### config.mk
export PLATFORM = asap7
export DESIGN_NAME = snax_simbacore_ctrl_flat
export DESIGN_NICKNAME = d
export VERILOG_FILES = /design/src/rtl/snax_simbacore_ctrl_if.sv /design/src/rtl/snax_simbacore_ctrl.sv /design/src/flat_wrapper.sv
export SDC_FILE = /design/constraint.sdc
export NUM_CORES = 1
export LEC_CHECK = 0
export BUFFER_PORTS_ARGS = -buffer_cell BUFx2_ASAP7_75t_R
export CORE_ASPECT_RATIO = 0.6
export CORE_MARGIN = 1.2
export CORE_UTILIZATION = 45
export CORNER = TC
export DETAILED_ROUTE_END_ITERATION = 10
export PLACE_DENSITY = 0.73
export SLEW_MARGIN = 20
export SYNTH_ARGS = -nofsm -noshare
export SYNTH_HDL_FRONTEND = slang
export SYNTH_SLANG_ARGS = --single-unit
### constraint.sdc
# times in ps, capacitances in fF
create_clock -name clk_i -period 860 [get_ports clk_i]
set_input_delay 86 -clock clk_i [delete_from_list [all_inputs] [get_ports clk_i]]
set_output_delay 86 -clock clk_i [all_outputs]
set_load 3 [all_outputs]
### src/rtl/snax_simbacore_ctrl_if.sv
// Bundles the CSR launch port, the SimbaCore config port and the snooped
// acc2stream handshakes. The controller uses the slave modport.
interface snax_simbacore_ctrl_if #(
  parameter int unsigned RegRWCount   = 6,
  parameter int unsigned RegROCount   = 2,
  parameter int unsigned RegDataWidth = 32,
  parameter int unsigned NumOutPorts  = 4
);

  logic [RegDataWidth-1:0] csr_reg_set_i    [RegRWCount];
  logic                    csr_reg_set_valid_i;
  logic                    csr_reg_set_ready_o;
  logic [RegDataWidth-1:0] csr_reg_ro_set_o [RegROCount];

  logic                    cfg_valid_o;
  logic                    cfg_ready_i;
  logic [RegDataWidth-1:0] cfg_mode_o;
  logic [RegDataWidth-1:0] cfg_seq_len_o;
  logic [RegDataWidth-1:0] cfg_d_model_o;
  logic [RegDataWidth-1:0] cfg_dt_rank_o;
  logic [RegDataWidth-1:0] cfg_d_inner_o;

  logic [NumOutPorts-1:0]  out_valid_i;
  logic [NumOutPorts-1:0]  out_ready_i;

  // Environment side: CSR manager, SimbaCore and the stream fabric.
  modport master (
    output csr_reg_set_i,
    output csr_reg_set_valid_i,
    input  csr_reg_set_ready_o,
    input  csr_reg_ro_set_o,
    input  cfg_valid_o,
    output cfg_ready_i,
    input  cfg_mode_o,
    input  cfg_seq_len_o,
    input  cfg_d_model_o,
    input  cfg_dt_rank_o,
    input  cfg_d_inner_o,
    output out_valid_i,
    output out_ready_i
  );

  // Controller side.
  modport slave (
    input  csr_reg_set_i,
    input  csr_reg_set_valid_i,
    output csr_reg_set_ready_o,
    output csr_reg_ro_set_o,
    output cfg_valid_o,
    input  cfg_ready_i,
    output cfg_mode_o,
    output cfg_seq_len_o,
    output cfg_d_model_o,
    output cfg_dt_rank_o,
    output cfg_d_inner_o,
    input  out_valid_i,
    input  out_ready_i
  );

endinterface

### src/rtl/snax_simbacore_ctrl.sv
// Run controller between the SNAX CSR manager and the SimbaCore config port.
// Define SNAX_SIMBACORE_CTRL_PERF_EN to expose a busy-cycle counter in RO CSR 1.
module snax_simbacore_ctrl #(
  parameter int unsigned RegRWCount   = 6,
  parameter int unsigned RegROCount   = 2,
  parameter int unsigned RegDataWidth = 32,
  parameter int unsigned NumOutPorts  = 4
) (
  input  logic                 clk_i,
  input  logic                 rst_ni,
  snax_simbacore_ctrl_if.slave bus
);

  localparam int unsigned ExpIdx   = 5;
  localparam int unsigned IncWidth = $clog2(NumOutPorts + 1);
  localparam int unsigned SumWidth = RegDataWidth + 1;

  typedef enum logic [1:0] {
    IDLE   = 2'd0,
    CONFIG = 2'd1,
    RUN    = 2'd2
  } state_e;

  state_e                  state_q;
  logic [RegDataWidth-1:0] cfg_q [RegRWCount];
  logic [RegDataWidth-1:0] beat_cnt_q;
  logic                    done_q;
  logic                    cfg_valid_q;
  logic                    csr_ready_q;

  logic [NumOutPorts-1:0]  fire;
  logic [IncWidth-1:0]     inc;
  logic [SumWidth-1:0]     beat_sum;
  logic [SumWidth-1:0]     expected_ext;
  logic                    launch;
  logic                    busy;
  logic [RegDataWidth-1:0] status_word;
  logic [RegDataWidth-1:0] perf_word;

  genvar gi;

  for (gi = 0; gi < NumOutPorts; gi++) begin : g_fire
    assign fire[gi] = bus.out_valid_i[gi] & bus.out_ready_i[gi];
  end

  always_comb begin
    inc = '0;
    for (int i = 0; i < NumOutPorts; i++) begin
      inc = inc + IncWidth'(fire[i]);
    end
  end

  // One extra bit so a near-full counter plus a burst of beats cannot wrap.
  assign beat_sum     = {1'b0, beat_cnt_q} + SumWidth'(inc);
  assign expected_ext = {1'b0, cfg_q[ExpIdx]};

  // Ready is a register that mirrors state_q == IDLE.
  assign launch = csr_ready_q & bus.csr_reg_set_valid_i;

  always_ff @(posedge clk_i or negedge rst_ni) begin
    if (!rst_ni) begin
      state_q     <= IDLE;
      beat_cnt_q  <= '0;
      done_q      <= 1'b0;
      cfg_valid_q <= 1'b0;
      csr_ready_q <= 1'b1;
      for (int i = 0; i < RegRWCount; i++) begin
        cfg_q[i] <= '0;
      end
    end else begin
      unique case (state_q)
        IDLE: begin
          if (launch) begin
            for (int i = 0; i < RegRWCount; i++) begin
              cfg_q[i] <= bus.csr_reg_set_i[i];
            end
            beat_cnt_q  <= '0;
            done_q      <= 1'b0;
            cfg_valid_q <= 1'b1;
            csr_ready_q <= 1'b0;
            state_q     <= CONFIG;
          end
        end
        CONFIG: begin
          if (bus.cfg_ready_i) begin
            cfg_valid_q <= 1'b0;
            if (cfg_q[ExpIdx] == '0) begin
              done_q      <= 1'b1;
              csr_ready_q <= 1'b1;
              state_q     <= IDLE;
            end else begin
              state_q <= RUN;
            end
          end
        end
        RUN: begin
          if (beat_sum >= expected_ext) begin
            beat_cnt_q  <= cfg_q[ExpIdx];
            done_q      <= 1'b1;
            csr_ready_q <= 1'b1;
            state_q     <= IDLE;
          end else begin
            beat_cnt_q <= beat_sum[RegDataWidth-1:0];
          end
        end
        default: begin
          cfg_valid_q <= 1'b0;
          csr_ready_q <= 1'b1;
          state_q     <= IDLE;
        end
      endcase
    end
  end

`ifdef SNAX_SIMBACORE_CTRL_PERF_EN
  logic [31:0] cycle_cnt_q;

  // Counts CONFIG and RUN cycles; the last run's value stays readable in IDLE.
  always_ff @(posedge clk_i or negedge rst_ni) begin
    if (!rst_ni) begin
      cycle_cnt_q <= '0;
    end else if (state_q == IDLE) begin
      if (launch) begin
        cycle_cnt_q <= '0;
      end
    end else if (cycle_cnt_q != 32'hFFFF_FFFF) begin
      cycle_cnt_q <= cycle_cnt_q + 32'd1;
    end
  end

  assign perf_word = RegDataWidth'(cycle_cnt_q);
`else
  assign perf_word = '0;
`endif

  assign busy        = (state_q != IDLE);
  assign status_word = {{(RegDataWidth-2){1'b0}}, done_q, busy};

  for (gi = 0; gi < RegROCount; gi++) begin : g_ro
    if (gi == 0) begin : g_status
      assign bus.csr_reg_ro_set_o[gi] = status_word;
    end else if (gi == 1) begin : g_perf
      assign bus.csr_reg_ro_set_o[gi] = perf_word;
    end else begin : g_zero
      assign bus.csr_reg_ro_set_o[gi] = '0;
    end
  end

  assign bus.csr_reg_set_ready_o = csr_ready_q;
  assign bus.cfg_valid_o         = cfg_valid_q;
  assign bus.cfg_mode_o          = cfg_q[0];
  assign bus.cfg_seq_len_o       = cfg_q[1];
  assign bus.cfg_d_model_o       = cfg_q[2];
  assign bus.cfg_dt_rank_o       = cfg_q[3];
  assign bus.cfg_d_inner_o       = cfg_q[4];

endmodule
### src/flat_wrapper.sv
// flat-port wrapper written by rule: the top's interface ports become plain ports
module snax_simbacore_ctrl_flat 
#(
  parameter int unsigned RegRWCount   = 6,
  parameter int unsigned RegROCount   = 2,
  parameter int unsigned RegDataWidth = 32,
  parameter int unsigned NumOutPorts  = 4
)
  (clk_i, rst_ni, bus_csr_reg_set_i, bus_csr_reg_set_valid_i, bus_csr_reg_set_ready_o, bus_csr_reg_ro_set_o, bus_cfg_valid_o, bus_cfg_ready_i, bus_cfg_mode_o, bus_cfg_seq_len_o, bus_cfg_d_model_o, bus_cfg_dt_rank_o, bus_cfg_d_inner_o, bus_out_valid_i, bus_out_ready_i);
  snax_simbacore_ctrl_if #(.RegRWCount(RegRWCount), .RegROCount(RegROCount), .RegDataWidth(RegDataWidth), .NumOutPorts(NumOutPorts)) bus_i ();
  input  logic clk_i;
  input  logic rst_ni;
  input wire logic [$bits(bus_i.csr_reg_set_i)-1:0] bus_csr_reg_set_i;
  input wire logic [$bits(bus_i.csr_reg_set_valid_i)-1:0] bus_csr_reg_set_valid_i;
  output wire logic [$bits(bus_i.csr_reg_set_ready_o)-1:0] bus_csr_reg_set_ready_o;
  output wire logic [$bits(bus_i.csr_reg_ro_set_o)-1:0] bus_csr_reg_ro_set_o;
  output wire logic [$bits(bus_i.cfg_valid_o)-1:0] bus_cfg_valid_o;
  input wire logic [$bits(bus_i.cfg_ready_i)-1:0] bus_cfg_ready_i;
  output wire logic [$bits(bus_i.cfg_mode_o)-1:0] bus_cfg_mode_o;
  output wire logic [$bits(bus_i.cfg_seq_len_o)-1:0] bus_cfg_seq_len_o;
  output wire logic [$bits(bus_i.cfg_d_model_o)-1:0] bus_cfg_d_model_o;
  output wire logic [$bits(bus_i.cfg_dt_rank_o)-1:0] bus_cfg_dt_rank_o;
  output wire logic [$bits(bus_i.cfg_d_inner_o)-1:0] bus_cfg_d_inner_o;
  input wire logic [$bits(bus_i.out_valid_i)-1:0] bus_out_valid_i;
  input wire logic [$bits(bus_i.out_ready_i)-1:0] bus_out_ready_i;
  assign bus_i.csr_reg_set_i = {>>{bus_csr_reg_set_i}};
  assign bus_i.csr_reg_set_valid_i = bus_csr_reg_set_valid_i;
  assign bus_csr_reg_set_ready_o = bus_i.csr_reg_set_ready_o;
  assign bus_csr_reg_ro_set_o = {>>{bus_i.csr_reg_ro_set_o}};
  assign bus_cfg_valid_o = bus_i.cfg_valid_o;
  assign bus_i.cfg_ready_i = bus_cfg_ready_i;
  assign bus_cfg_mode_o = bus_i.cfg_mode_o;
  assign bus_cfg_seq_len_o = bus_i.cfg_seq_len_o;
  assign bus_cfg_d_model_o = bus_i.cfg_d_model_o;
  assign bus_cfg_dt_rank_o = bus_i.cfg_dt_rank_o;
  assign bus_cfg_d_inner_o = bus_i.cfg_d_inner_o;
  assign bus_i.out_valid_i = bus_out_valid_i;
  assign bus_i.out_ready_i = bus_out_ready_i;
  snax_simbacore_ctrl #(.RegRWCount(RegRWCount), .RegROCount(RegROCount), .RegDataWidth(RegDataWidth), .NumOutPorts(NumOutPorts)) u_core (.clk_i(clk_i), .rst_ni(rst_ni), .bus(bus_i));
endmodule
==> metrics.yaml, run 1 <==
cts_buffers: 14
synth_seq_cells: 229
worst_ep_arrival_time_ps: 818
estimated_wirelength_of_the_detail_placed_design_um: 3520
run_status: "finished, final reports clean"
cts_max_path_buffers: 3
finalWorstPathRequiredPeriod_ps: 745
power.ir.vdd_worst_uv: 3930
nFillCells: 2276
final.setup.tns_ps: 0
globalRouteTotalUtil: 0.101
final-instance-count-excl-fill: 2087
final_cell_mix: "BUFx2_ASAP7_75t_R (369), INVx1_ASAP7_75t_R (231), DFFASRHQNx1_ASAP7_75t_R (229), TIEHIx1_ASAP7_75t_R (229), AND2x2_ASAP7_75t_R (213)"
synth-seq-area-share: 0.440
critPathMaxFanout: 38
floorplan.die_area_um2: 548
drt_iter0_drc: 399
worst_hold_path_type: "in -> reg"
ratio_of_cells_with_drive_above_1_in_the_final_layout: 0.362
floorplan.io_pins: 430
core.rowCount: 59
grt_remaining_overflow: 0
stdcell_area_um2: 227
worstSetupStartpointType: "input port"
die-width_um: 29.4
layout.cells.most_common: "BUFx2_ASAP7_75t_R"
post_synth_num_cell_types: 43
drc: 0
synth_area_um2: 197
netlist_top_cells_area: "DFFASRHQNx1_ASAP7_75t_R (44%), BUFx2_ASAP7_75t_R (11%), AND2x2_ASAP7_75t_R (9.4%)"
ys.flop_type: "DFFASRHQNx1_ASAP7_75t_R"
dr.pass1.iters: 5
dieHeight_um: 18.6
clock.fmax_ghz: 1.34
dpl-instance-area_um2: 220
crit_required_ps: 933
startpoint_of_the_most_critical_setup_path: "bus_out_valid_i[0]"
post_cts_resized: 0
power-per-cell-area_mw_per_mm2: 8360
grt_setup_unrepaired: "false"
yosys_warnings: 1
cts_root_buffer: "BUFx8_ASAP7_75t_R"
clock_sinks: 229
drt.antenna.violating_nets: 0
clock_tree.htree_level_count: 1
floorplan.core_area_um2: 429
area.growth.synth_to_final_pct: 15.3
num_antenna_cells: 0
grt_max_degree: 206
cts_tree: "built"
net_count_of_the_finished_layout: 2138
hold_viol: 0
timing.setup.critical_path_class: "in -> reg"
async_reset_ff_frac: 1.00
initial_core_util: 0.459
finalWirelength_um: 4780
clk_transition_reported_paths_ps: 20
max_slew_margin: 0.143
p_leak_nw: 159
total_of_endpoints_with_negative_setup_slack_in_the_final_report: 0
count_of_maximum_capacitance_violations: 0
via_count: 14333
rr_startpoint: "u_core.beat_cnt_q[6]"
tightestPinTransition_ps: 274
clock_latency_on_the_worst_skew_pair_ps: 86
timing_max_transition_violations_final: 0
synth.avg_cell_area_um2: 0.128
worst_clock_skew_ps: 9.68
syn_inst: 1546
synthDominantAreaCellType: "DFFASRHQNx1_ASAP7_75t_R"
first_global_vias: 13078
synth_top_area_share: 0.440
cell_count_after_placement: 2056
gp_congestion: 0.577
period_utilization: 0.867
hp-start: "bus_csr_reg_set_i[35]"
port_buffers: 367
wl_per_cell_um: 2.29
post_drt_via_cell_ratio: 6.87
wire_length_of_the_first_global_routing_pass_um: 7140
cts_setup_buffers: 0
cp-end-kind: "flip-flop"
## stage by stage
stage	power [mW]	hold slack [ps]	util	setup WS, ps
2_1_floorplan	1.55	55.0	-	161
3_3_place_gp	1.63	57.9	0.511	72.4
3_5_place_dp	1.65	59.1	0.511	55.8
4_1_cts	1.89	8.23	0.525	139
5_1_grt	1.97	13.6	0.530	96.0
6_report	1.90	16.1	0.530	115
## worst max-delay path, cell delays in order
cell	delay (ps)
BUFx2_ASAP7_75t_R	17
AND2x2_ASAP7_75t_R	23
FAx1_ASAP7_75t_R	99
INVx1_ASAP7_75t_R	56
XNOR2x2_ASAP7_75t_R	52
OA31x2_ASAP7_75t_R	36
NAND2x1_ASAP7_75t_R	47
AND4x1_ASAP7_75t_R	47
AND2x2_ASAP7_75t_R	29
FAx1_ASAP7_75t_R	50
INVx1_ASAP7_75t_R	18
OA211x2_ASAP7_75t_R	44
NAND2x1_ASAP7_75t_R	22
AOI211x1_ASAP7_75t_R	18
OR2x2_ASAP7_75t_R	78
AND3x1_ASAP7_75t_R	41
OR4x1_ASAP7_75t_R	34
## power by group
part	total, mW	switching [mW]	internal, mW	leakage (nW)
registers	0.622	0.110	0.513	37.8
logic	1.04	0.535	0.501	113
clock network	0.242	0.116	0.125	8.26
## area by class of cell
class	instances	area, µm²	share of cell area
sequential	229	86.8	0.382
timing repair buffer	381	29.8	0.131
tap	148	4.32	0.0190
inverter	231	10.1	0.0444
clock buffer	21	5.10	0.0224
clock inverter	3	0.569	0.00250
tie	291	12.7	0.0560
multi-input combinational	783	77.9	0.343
## cells by family (layout without fill, tap and decap cells)
logic type	after synthesis	count (layout)	share of synthesized area
compound gates	291	291	0.153
buf+inv	532	636	0.164
flops	229	229	0.440
fa+ha+maj	8	8	0.00643
other cells	2	291	0.000444
simple gates	449	449	0.207
xor+xnor	35	35	0.0285
## final timing paths
path,endpoint,slack (ps),cells past startpoint
hold / removal,u_core.bus.cfg_d_inner_o[3],16,2
setup reg to reg,u_core.beat_cnt_q[3],152,13
setup / recovery,u_core.beat_cnt_q[7],115,17
min in group asynchronous,u_core.beat_cnt_q[1],19,2
hold reg to reg,u_core.done_q,58,1
max in group asynchronous,u_core.bus.cfg_dt_rank_o[13],672,3
## state kept, by name, indices dropped and copies added (netlist names), 2 cells and up
register	count
u_core.beat_cnt_q	32
u_core.bus.cfg_d_inner_o	32
u_core.bus.cfg_d_model_o	32
u_core.bus.cfg_dt_rank_o	32
u_core.bus.cfg_mode_o	32
u_core.bus.cfg_seq_len_o	32
u_core.cfg_q	32
u_core.state_q	2
## synth_stat cells, types with 11 or more instances
| cell type | number |
|---|---|
| BUFx2_ASAP7_75t_R | 295 |
| INVx1_ASAP7_75t_R | 231 |
| DFFASRHQNx1_ASAP7_75t_R | 229 |
| AND2x2_ASAP7_75t_R | 213 |
| AO21x1_ASAP7_75t_R | 206 |
| AND3x1_ASAP7_75t_R | 52 |
| NOR2x1_ASAP7_75t_R | 48 |
| OR3x1_ASAP7_75t_R | 37 |
| XNOR2x2_ASAP7_75t_R | 32 |
| OR4x1_ASAP7_75t_R | 27 |
| AND4x1_ASAP7_75t_R | 26 |
| AO221x1_ASAP7_75t_R | 21 |
| NAND2x1_ASAP7_75t_R | 16 |
| OR2x2_ASAP7_75t_R | 13 |
| OAI21x1_ASAP7_75t_R | 11 |
## per-layer routing
metal  up-vias  routed length, µm  part of all wire  GRT usage
M1        5209                  -                 -          -
M2        7562               1720              0.36      0.234
M3        1188               2020              0.42      0.178
M4         372                629              0.13     0.0467
M5           2                411             0.086     0.0424
M6           0                  0                 0          0
M7           -                  0                 0          0
## repair_timing
action | 4_1_cts | 5_1_grt
setup endpoints to repair | 0 | 0
hold endpoints to repair | 0 | 1
hold buffers | 0 | 1
(Power assumes the default switching activity.)
==> inputs of run 2 (changes only) <==
--- a/config.mk
+++ b/config.mk
@@ -6,12 +6,12 @@
 export NUM_CORES = 1
 export LEC_CHECK = 0
 export BUFFER_PORTS_ARGS = -buffer_cell BUFx2_ASAP7_75t_R
-export CORE_ASPECT_RATIO = 0.6
 export CORE_MARGIN = 1.2
 export CORE_UTILIZATION = 45
 export CORNER = TC
+export CTS_BUF_LIST = BUFx8_ASAP7_75t_R
 export DETAILED_ROUTE_END_ITERATION = 10
-export PLACE_DENSITY = 0.73
+export PLACE_DENSITY = 0.71
 export SLEW_MARGIN = 20
 export SYNTH_ARGS = -nofsm -noshare
 export SYNTH_HDL_FRONTEND = slang
==> metrics.yaml, run 2 (synthesis results as in run 1) <==
drt_iter0_drc: 347  # was 399
hold_viol: 0  # unchanged
die-width_um: 23.3  # was 29.4 µm
estimated_wirelength_of_the_detail_placed_design_um: 3520  # about the same
power.share.sequential: 0.329  # was 0.328
power-per-cell-area_mw_per_mm2: 8300  # was 8360 mW/mm²
period_utilization: 0.853  # was 0.867
crit_required_ps: 924  # was 933 ps
total_of_endpoints_with_negative_setup_slack_in_the_final_report: 0  # unchanged
worstReg2RegEnd: "u_core.beat_cnt_q[13]"  # was u_core.beat_cnt_q[3]
gp_congestion: 0.569  # was 0.577
final.setup.tns_ps: 0  # unchanged
floorplan.core_area_um2: 428  # was 429 µm²
register_area_um2: 86.8  # unchanged
power.ir.vdd_worst_uv: 2570  # was 3930 µV
power_frac_clock: 0.130  # was 0.127
worst_clock_skew_ps: 5.49  # was 9.68 ps
timing_max_transition_violations_final: 0  # unchanged
net_count_of_the_finished_layout: 2148  # was 2138
grt_max_degree: 118  # was 206
final_cell_mix: "BUFx2_ASAP7_75t_R (367), INVx1_ASAP7_75t_R (242), DFFASRHQNx1_ASAP7_75t_R (229), TIEHIx1_ASAP7_75t_R (229), AND2x2_ASAP7_75t_R (213)"  # was BUFx2_ASAP7_75t_R (369), INVx1_ASAP7_75t_R (231), DFFASRHQNx1_ASAP7_75t_R (229), TIEHIx1_ASAP7_75t_R (229), AND2x2_ASAP7_75t_R (213)
multiInputGateArea_um2: 77.9  # unchanged
crit_end: "u_core.beat_cnt_q[13]"  # was u_core.beat_cnt_q[7]
post_cts_resized: 0  # unchanged
combPwrFrac: 0.541  # was 0.545
rr_startpoint: "u_core.beat_cnt_q[6]"  # unchanged
initial_core_util: 0.461  # was 0.459
nFillCells: 2222  # was 2276
holdWs_ps: 7.94  # was 16.1 ps
routedLengthm2_um: 1530  # was 1720 µm
drt.antenna.violating_nets: 0  # unchanged
number_of_hold_buffers_added_after_cts: 0  # unchanged
timing.reg2reg.worst_path_depth: 15  # was 13
first_global_vias: 13160  # was 13078
grt_setup_unrepaired: "false"  # unchanged
clock_tree.htree_level_count: 1  # unchanged
grt_remaining_overflow: 0  # unchanged
count_of_maximum_capacitance_violations: 0  # unchanged
cts_tree: "built"  # unchanged
finalWorstPathRequiredPeriod_ps: 734  # was 745 ps
worstSetupStartpointType: "input port"  # unchanged
clock_sinks: 229  # unchanged
p_leak_nw: 156  # was 159 nW
stdcell_area_um2: 227  # about the same
tightestPinTransition_ps: 273  # was 274 ps
worst_hold_path_type: "in -> async"  # was in -> reg
floorplan.die_area_um2: 544  # was 548 µm²
core.rowCount: 76  # was 59
cts_root_buffer: "BUFx8_ASAP7_75t_R"  # unchanged
power_mw: 1.88  # was 1.90 mW
via_count: 14284  # was 14333
dpl-instance-area_um2: 220  # about the same
setup.reg_to_reg.worst_slack_ps: 168  # was 152 ps
m3_wirelength_um: 2080  # was 2020 µm
timing.setup.critical_path_class: "in -> reg"  # unchanged
clock.fmax_ghz: 1.36  # was 1.34 GHz
detailroute.wirelength.m4_um: 791  # was 629 µm
globalRouteTotalUtil: 0.101  # about the same
wl_per_cell_um: 2.25  # was 2.29 µm
ratio_of_cells_with_drive_above_1_in_the_final_layout: 0.363  # was 0.362
cts_setup_buffers: 0  # unchanged
area.growth.synth_to_final_pct: 15.2  # was 15.3%
finalWirelength_um: 4750  # was 4780 µm
max_slew_margin: 0.147  # was 0.143
critPathMaxFanout: 30  # was 38
p_switching_mw: 0.751  # was 0.761 mW
port_buffers: 367  # unchanged
post_drt_via_cell_ratio: 6.77  # was 6.87
worst_ep_arrival_time_ps: 797  # was 818 ps
p_sw_frac: 0.399  # was 0.401
run_status: "finished, final reports clean"  # unchanged
startpoint_of_the_most_critical_setup_path: "bus_out_valid_i[0]"  # unchanged
num_antenna_cells: 0  # unchanged
drc: 0  # unchanged
wire_length_of_the_first_global_routing_pass_um: 7100  # was 7140 µm
clock_latency_on_the_worst_skew_pair_ps: 84  # was 86 ps
dieHeight_um: 23.3  # was 18.6 µm
internal-power_mw: 1.13  # was 1.14 mW
clk_transition_reported_paths_ps: 15  # was 20 ps
cp-end-kind: "flip-flop"  # unchanged
cts_buffers: 29  # was 14
layout.cells.most_common: "BUFx2_ASAP7_75t_R"  # unchanged
cts_max_path_buffers: 3  # unchanged
dr.pass1.iters: 4  # was 5
floorplan.io_pins: 430  # unchanged
## run 2: cell count changes in the layout (fill, tap and decap cells not counted), sizes merged
| cell | previous run | this run |
|---|---|---|
| INV | 233 | 246 |
| BUF | 402 | 409 |
| CKINVDC | 1 | 0 |
## run 2: worst max-delay path: stages
cell,delay (ps)
BUFx2_ASAP7_75t_R,17
AND2x2_ASAP7_75t_R,22
FAx1_ASAP7_75t_R,98
INVx1_ASAP7_75t_R,53
XNOR2x2_ASAP7_75t_R,51
OA31x2_ASAP7_75t_R,35
NAND2x1_ASAP7_75t_R,45
AND4x1_ASAP7_75t_R,47
AND2x2_ASAP7_75t_R,29
FAx1_ASAP7_75t_R,54
INVx1_ASAP7_75t_R,17
OA211x2_ASAP7_75t_R,44
NAND2x1_ASAP7_75t_R,22
AOI211x1_ASAP7_75t_R,18
NOR2x1_ASAP7_75t_R,44
BUFx6f_ASAP7_75t_R,40
AND4x1_ASAP7_75t_R,37
OR4x1_ASAP7_75t_R,19
## run 2: metal layers
layer,vias up,global-route usage,share of wire
M7,-,0,0
M6,2,0,0
M5,2,0.0388,0.073
M4,324,0.0663,0.17
M3,1117,0.186,0.44
M2,7601,0.212,0.32
M1,5238,-,-
## run 2: through the flow
step | setup WS (ps) | util | std cells
2_1_floorplan | 161 | - | 1835
3_3_place_gp | 63.3 | 0.514 | 2059
3_5_place_dp | 50.7 | 0.514 | 2059
4_1_cts | 137 | 0.529 | 2107
5_1_grt | 106 | 0.531 | 2110
6_report | 126 | 0.531 | 2110
## run 2: power groups by stage
stage / registers (mW) / clock network (mW) / logic (mW)
final: 0.621 / 0.245 / 1.02
after global routing: 0.630 / 0.259 / 1.06
after CTS: 0.620 / 0.248 / 1.02
after detailed placement: 0.627 / 0 / 1.02
after global placement: 0.625 / 0 / 1.01
after floorplan: 0.591 / 0 / 0.959
## run 2: final cells by class
class,count,share of cell area
Inverter,231,0.0445
Tap cell,152,0.0195
Timing Repair Buffer,376,0.126
Clock inverter,15,0.00315
Clock buffer,33,0.0254
Sequential cell,229,0.382
Tie cell,291,0.0560
Multi-Input combinational cell,783,0.343
## run 2: worst min-delay path by stage
| stage | to | slack [ps] | depth (start not counted) |
|---|---|---|---|
| final | u_core.bus.cfg_mode_o[13] | 8 | 2 |
| after global routing | u_core.bus.cfg_mode_o[13] | 1 | 2 |
| after CTS | u_core.bus.cfg_d_model_o[28] | 17 | 2 |
| after detailed placement | u_core.done_q | 59 | 1 |
| after global placement | u_core.done_q | 60 | 1 |
| after floorplan | u_core.done_q | 55 | 1 |
==> inputs of run 3 (changes only) <==
==> constraint.sdc (replaced) <==
# times in ps, capacitances in fF
create_clock -name clk_i -period 760 [get_ports clk_i]
set_input_delay 76 -clock clk_i [delete_from_list [all_inputs] [get_ports clk_i]]
set_output_delay 76 -clock clk_i [all_outputs]
set_load 3 [all_outputs]
==> metrics.yaml, run 3 (synthesis results as in run 1) <==
grt_setup_unrepaired: "false"  # unchanged
area.growth.synth_to_final_pct: 16.6  # was 15.2%
worstSetupStartpointType: "flip-flop"  # was input port
hold_viol: 0  # unchanged
final_core_utilization: 0.538  # was 0.531
routedLengthm2_um: 1570  # was 1530 µm
timing_max_transition_violations_final: 0  # unchanged
net_count_of_the_finished_layout: 2158  # was 2148
finalWirelength_um: 4880  # was 4750 µm
clock_latency_on_the_worst_skew_pair_ps: 87  # was 84 ps
cpMaxStageDelayCell: "DFFASRHQNx1_ASAP7_75t_R"  # was FAx1_ASAP7_75t_R
clock_sinks: 229  # unchanged
drt.antenna.violating_nets: 0  # unchanged
floorplan.core_area_um2: 428  # unchanged
p_leak_nw: 162  # was 156 nW
core.rowCount: 76  # unchanged
layout.cells.most_common: "BUFx2_ASAP7_75t_R"  # unchanged
drt_iter0_drc: 316  # was 347
floorplan.die_area_um2: 544  # unchanged
dpl-instance-area_um2: 220  # about the same
grt_max_degree: 206  # was 118
run_status: "finished, final reports clean"  # unchanged
number_of_hold_buffers_added_after_cts: 0  # unchanged
cts_tree: "built"  # unchanged
stdcell_area_um2: 230  # was 227 µm²
first_global_vias: 13539  # was 13160
wl_per_cell_um: 2.30  # was 2.25 µm
finalWorstPathRequiredPeriod_ps: 674
grt_remaining_overflow: 0  # unchanged
clock_tree.htree_level_count: 1  # unchanged
die-width_um: 23.3  # unchanged
dp_slack_ps: 36.0  # was 50.7 ps
worst_clock_skew_ps: 6.76  # was 5.49 ps
globalRouteTotalUtil: 0.104  # was 0.101
final.setup.tns_ps: 0  # unchanged
power.ir.vdd_worst_uv: 2910  # was 2570 µV
drc: 0  # unchanged
cp-end-kind: "flip-flop"  # unchanged
cts_max_path_buffers: 3  # unchanged
tightestPinTransition_ps: 223  # was 273 ps
cell_count_after_placement: 2065  # was 2059
critical-path-top-delay-family: "simple AND/OR/NAND/NOR gates"  # unchanged
floorplan.io_pins: 430  # unchanged
wire_length_of_the_first_global_routing_pass_um: 7270  # was 7100 µm
cts_setup_buffers: 0  # unchanged
m3_wirelength_um: 2150  # was 2080 µm
timing.setup.critical_path_class: "reg -> reg"  # was in -> reg
via_count: 14425  # was 14284
initial_core_util: 0.461  # unchanged
detailroute.wirelength.m4_um: 770  # was 791 µm
num_antenna_cells: 0  # unchanged
postLayoutSetupSlackWorst_ps: 86.3  # was 126 ps
dieHeight_um: 23.3  # unchanged
critPathMaxFanout: 14  # was 30
cts_buffers: 30  # was 29
power_mw: 2.20  # was 1.88 mW
cells_traversed_along_the_worst_timing_path: "OR5x1, OR2x2, OR4x1, NOR2x1, AND4x1, AND2x2, FAx1, INVx1, OA211x2, NAND2x1, AOI211x1, NOR2x1, BUFx6f, AND5x1, OR4x1"  # was BUFx2, AND2x2, FAx1, INVx1, XNOR2x2, OA31x2, NAND2x1, AND4x1, AND2x2, FAx1, INVx1, OA211x2, NAND2x1, AOI211x1, NOR2x1, BUFx6f, AND4x1, OR4x1
post_drt_via_cell_ratio: 6.79  # was 6.77
dr.pass1.iters: 4  # unchanged
cts_root_buffer: "BUFx8_ASAP7_75t_R"  # unchanged
ratio_of_cells_with_drive_above_1_in_the_final_layout: 0.368  # was 0.363
crit_required_ps: 826  # was 924 ps
clk_transition_reported_paths_ps: 14  # was 15 ps
worst_ep_arrival_time_ps: 740  # was 797 ps
max_slew_margin: 0.303  # was 0.147
total_of_endpoints_with_negative_setup_slack_in_the_final_report: 0  # unchanged
count_of_maximum_capacitance_violations: 0  # unchanged
clock.fmax_ghz: 1.48
critical_path.max_stage_delay_ps: 86  # was 98 ps
nFillCells: 2207  # was 2222
holdWs_ps: 7.18  # was 7.94 ps
estimated_wirelength_of_the_detail_placed_design_um: 3610  # was 3520 µm
worst_hold_path_type: "in -> async"  # unchanged
power-per-cell-area_mw_per_mm2: 9560  # was 8300 mW/mm²
final_cell_mix: "BUFx2_ASAP7_75t_R (368), INVx1_ASAP7_75t_R (240), DFFASRHQNx1_ASAP7_75t_R (229), TIEHIx1_ASAP7_75t_R (229), AND2x2_ASAP7_75t_R (213)"  # was BUFx2_ASAP7_75t_R (367), INVx1_ASAP7_75t_R (242), DFFASRHQNx1_ASAP7_75t_R (229), TIEHIx1_ASAP7_75t_R (229), AND2x2_ASAP7_75t_R (213)
final-instance-count-excl-fill: 2125  # was 2110
post_cts_resized: 0  # unchanged
port_buffers: 367  # unchanged
gp_congestion: 0.577  # was 0.569
cp_num_buf_inv: 2  # was 4
period_utilization: 0.887
run 3: path summary, 6_finish.rpt:
check,startpoint,endpoint,slack [ps],cells after the start
hold / removal,rst_ni,u_core.bus.cfg_d_inner_o[20],7,2
hold reg to reg,u_core.done_q,u_core.done_q,62,1
setup / recovery,u_core.beat_cnt_q[7],u_core.beat_cnt_q[28],86,15
setup reg to reg,u_core.beat_cnt_q[7],u_core.beat_cnt_q[28],86,15
max in group asynchronous,rst_ni,u_core.bus.cfg_d_inner_o[4],559,4
min in group clk_i,bus_csr_reg_set_i[133],u_core.bus.cfg_seq_len_o[5],8,2
run 3: power breakdown:
group	internal (mW)	switching, mW	total (mW)
combinational	0.569	0.611	1.18
clock	0.185	0.134	0.319
sequential	0.581	0.120	0.700
total	1.33	0.865	2.20
run 3: layer usage:
metal,vias up,global-route usage,part of all wire
M1,5263,-,-
M2,7683,0.217,0.32
M3,1145,0.194,0.44
M4,328,0.0636,0.16
M5,6,0.0414,0.077
M6,0,0.00172,0.0014
M7,-,0,0
run 3: layout make-up:
type / count / area, µm² / area share
sequential: 229 / 86.8 / 0.377
tap: 152 / 4.43 / 0.0193
multi-input combinational: 783 / 77.9 / 0.339
tie: 291 / 12.7 / 0.0553
inverter: 231 / 10.1 / 0.0439
clock inverter: 13 / 0.671 / 0.00292
timing repair buffer: 385 / 30.2 / 0.131
clock buffer: 41 / 7.17 / 0.0312
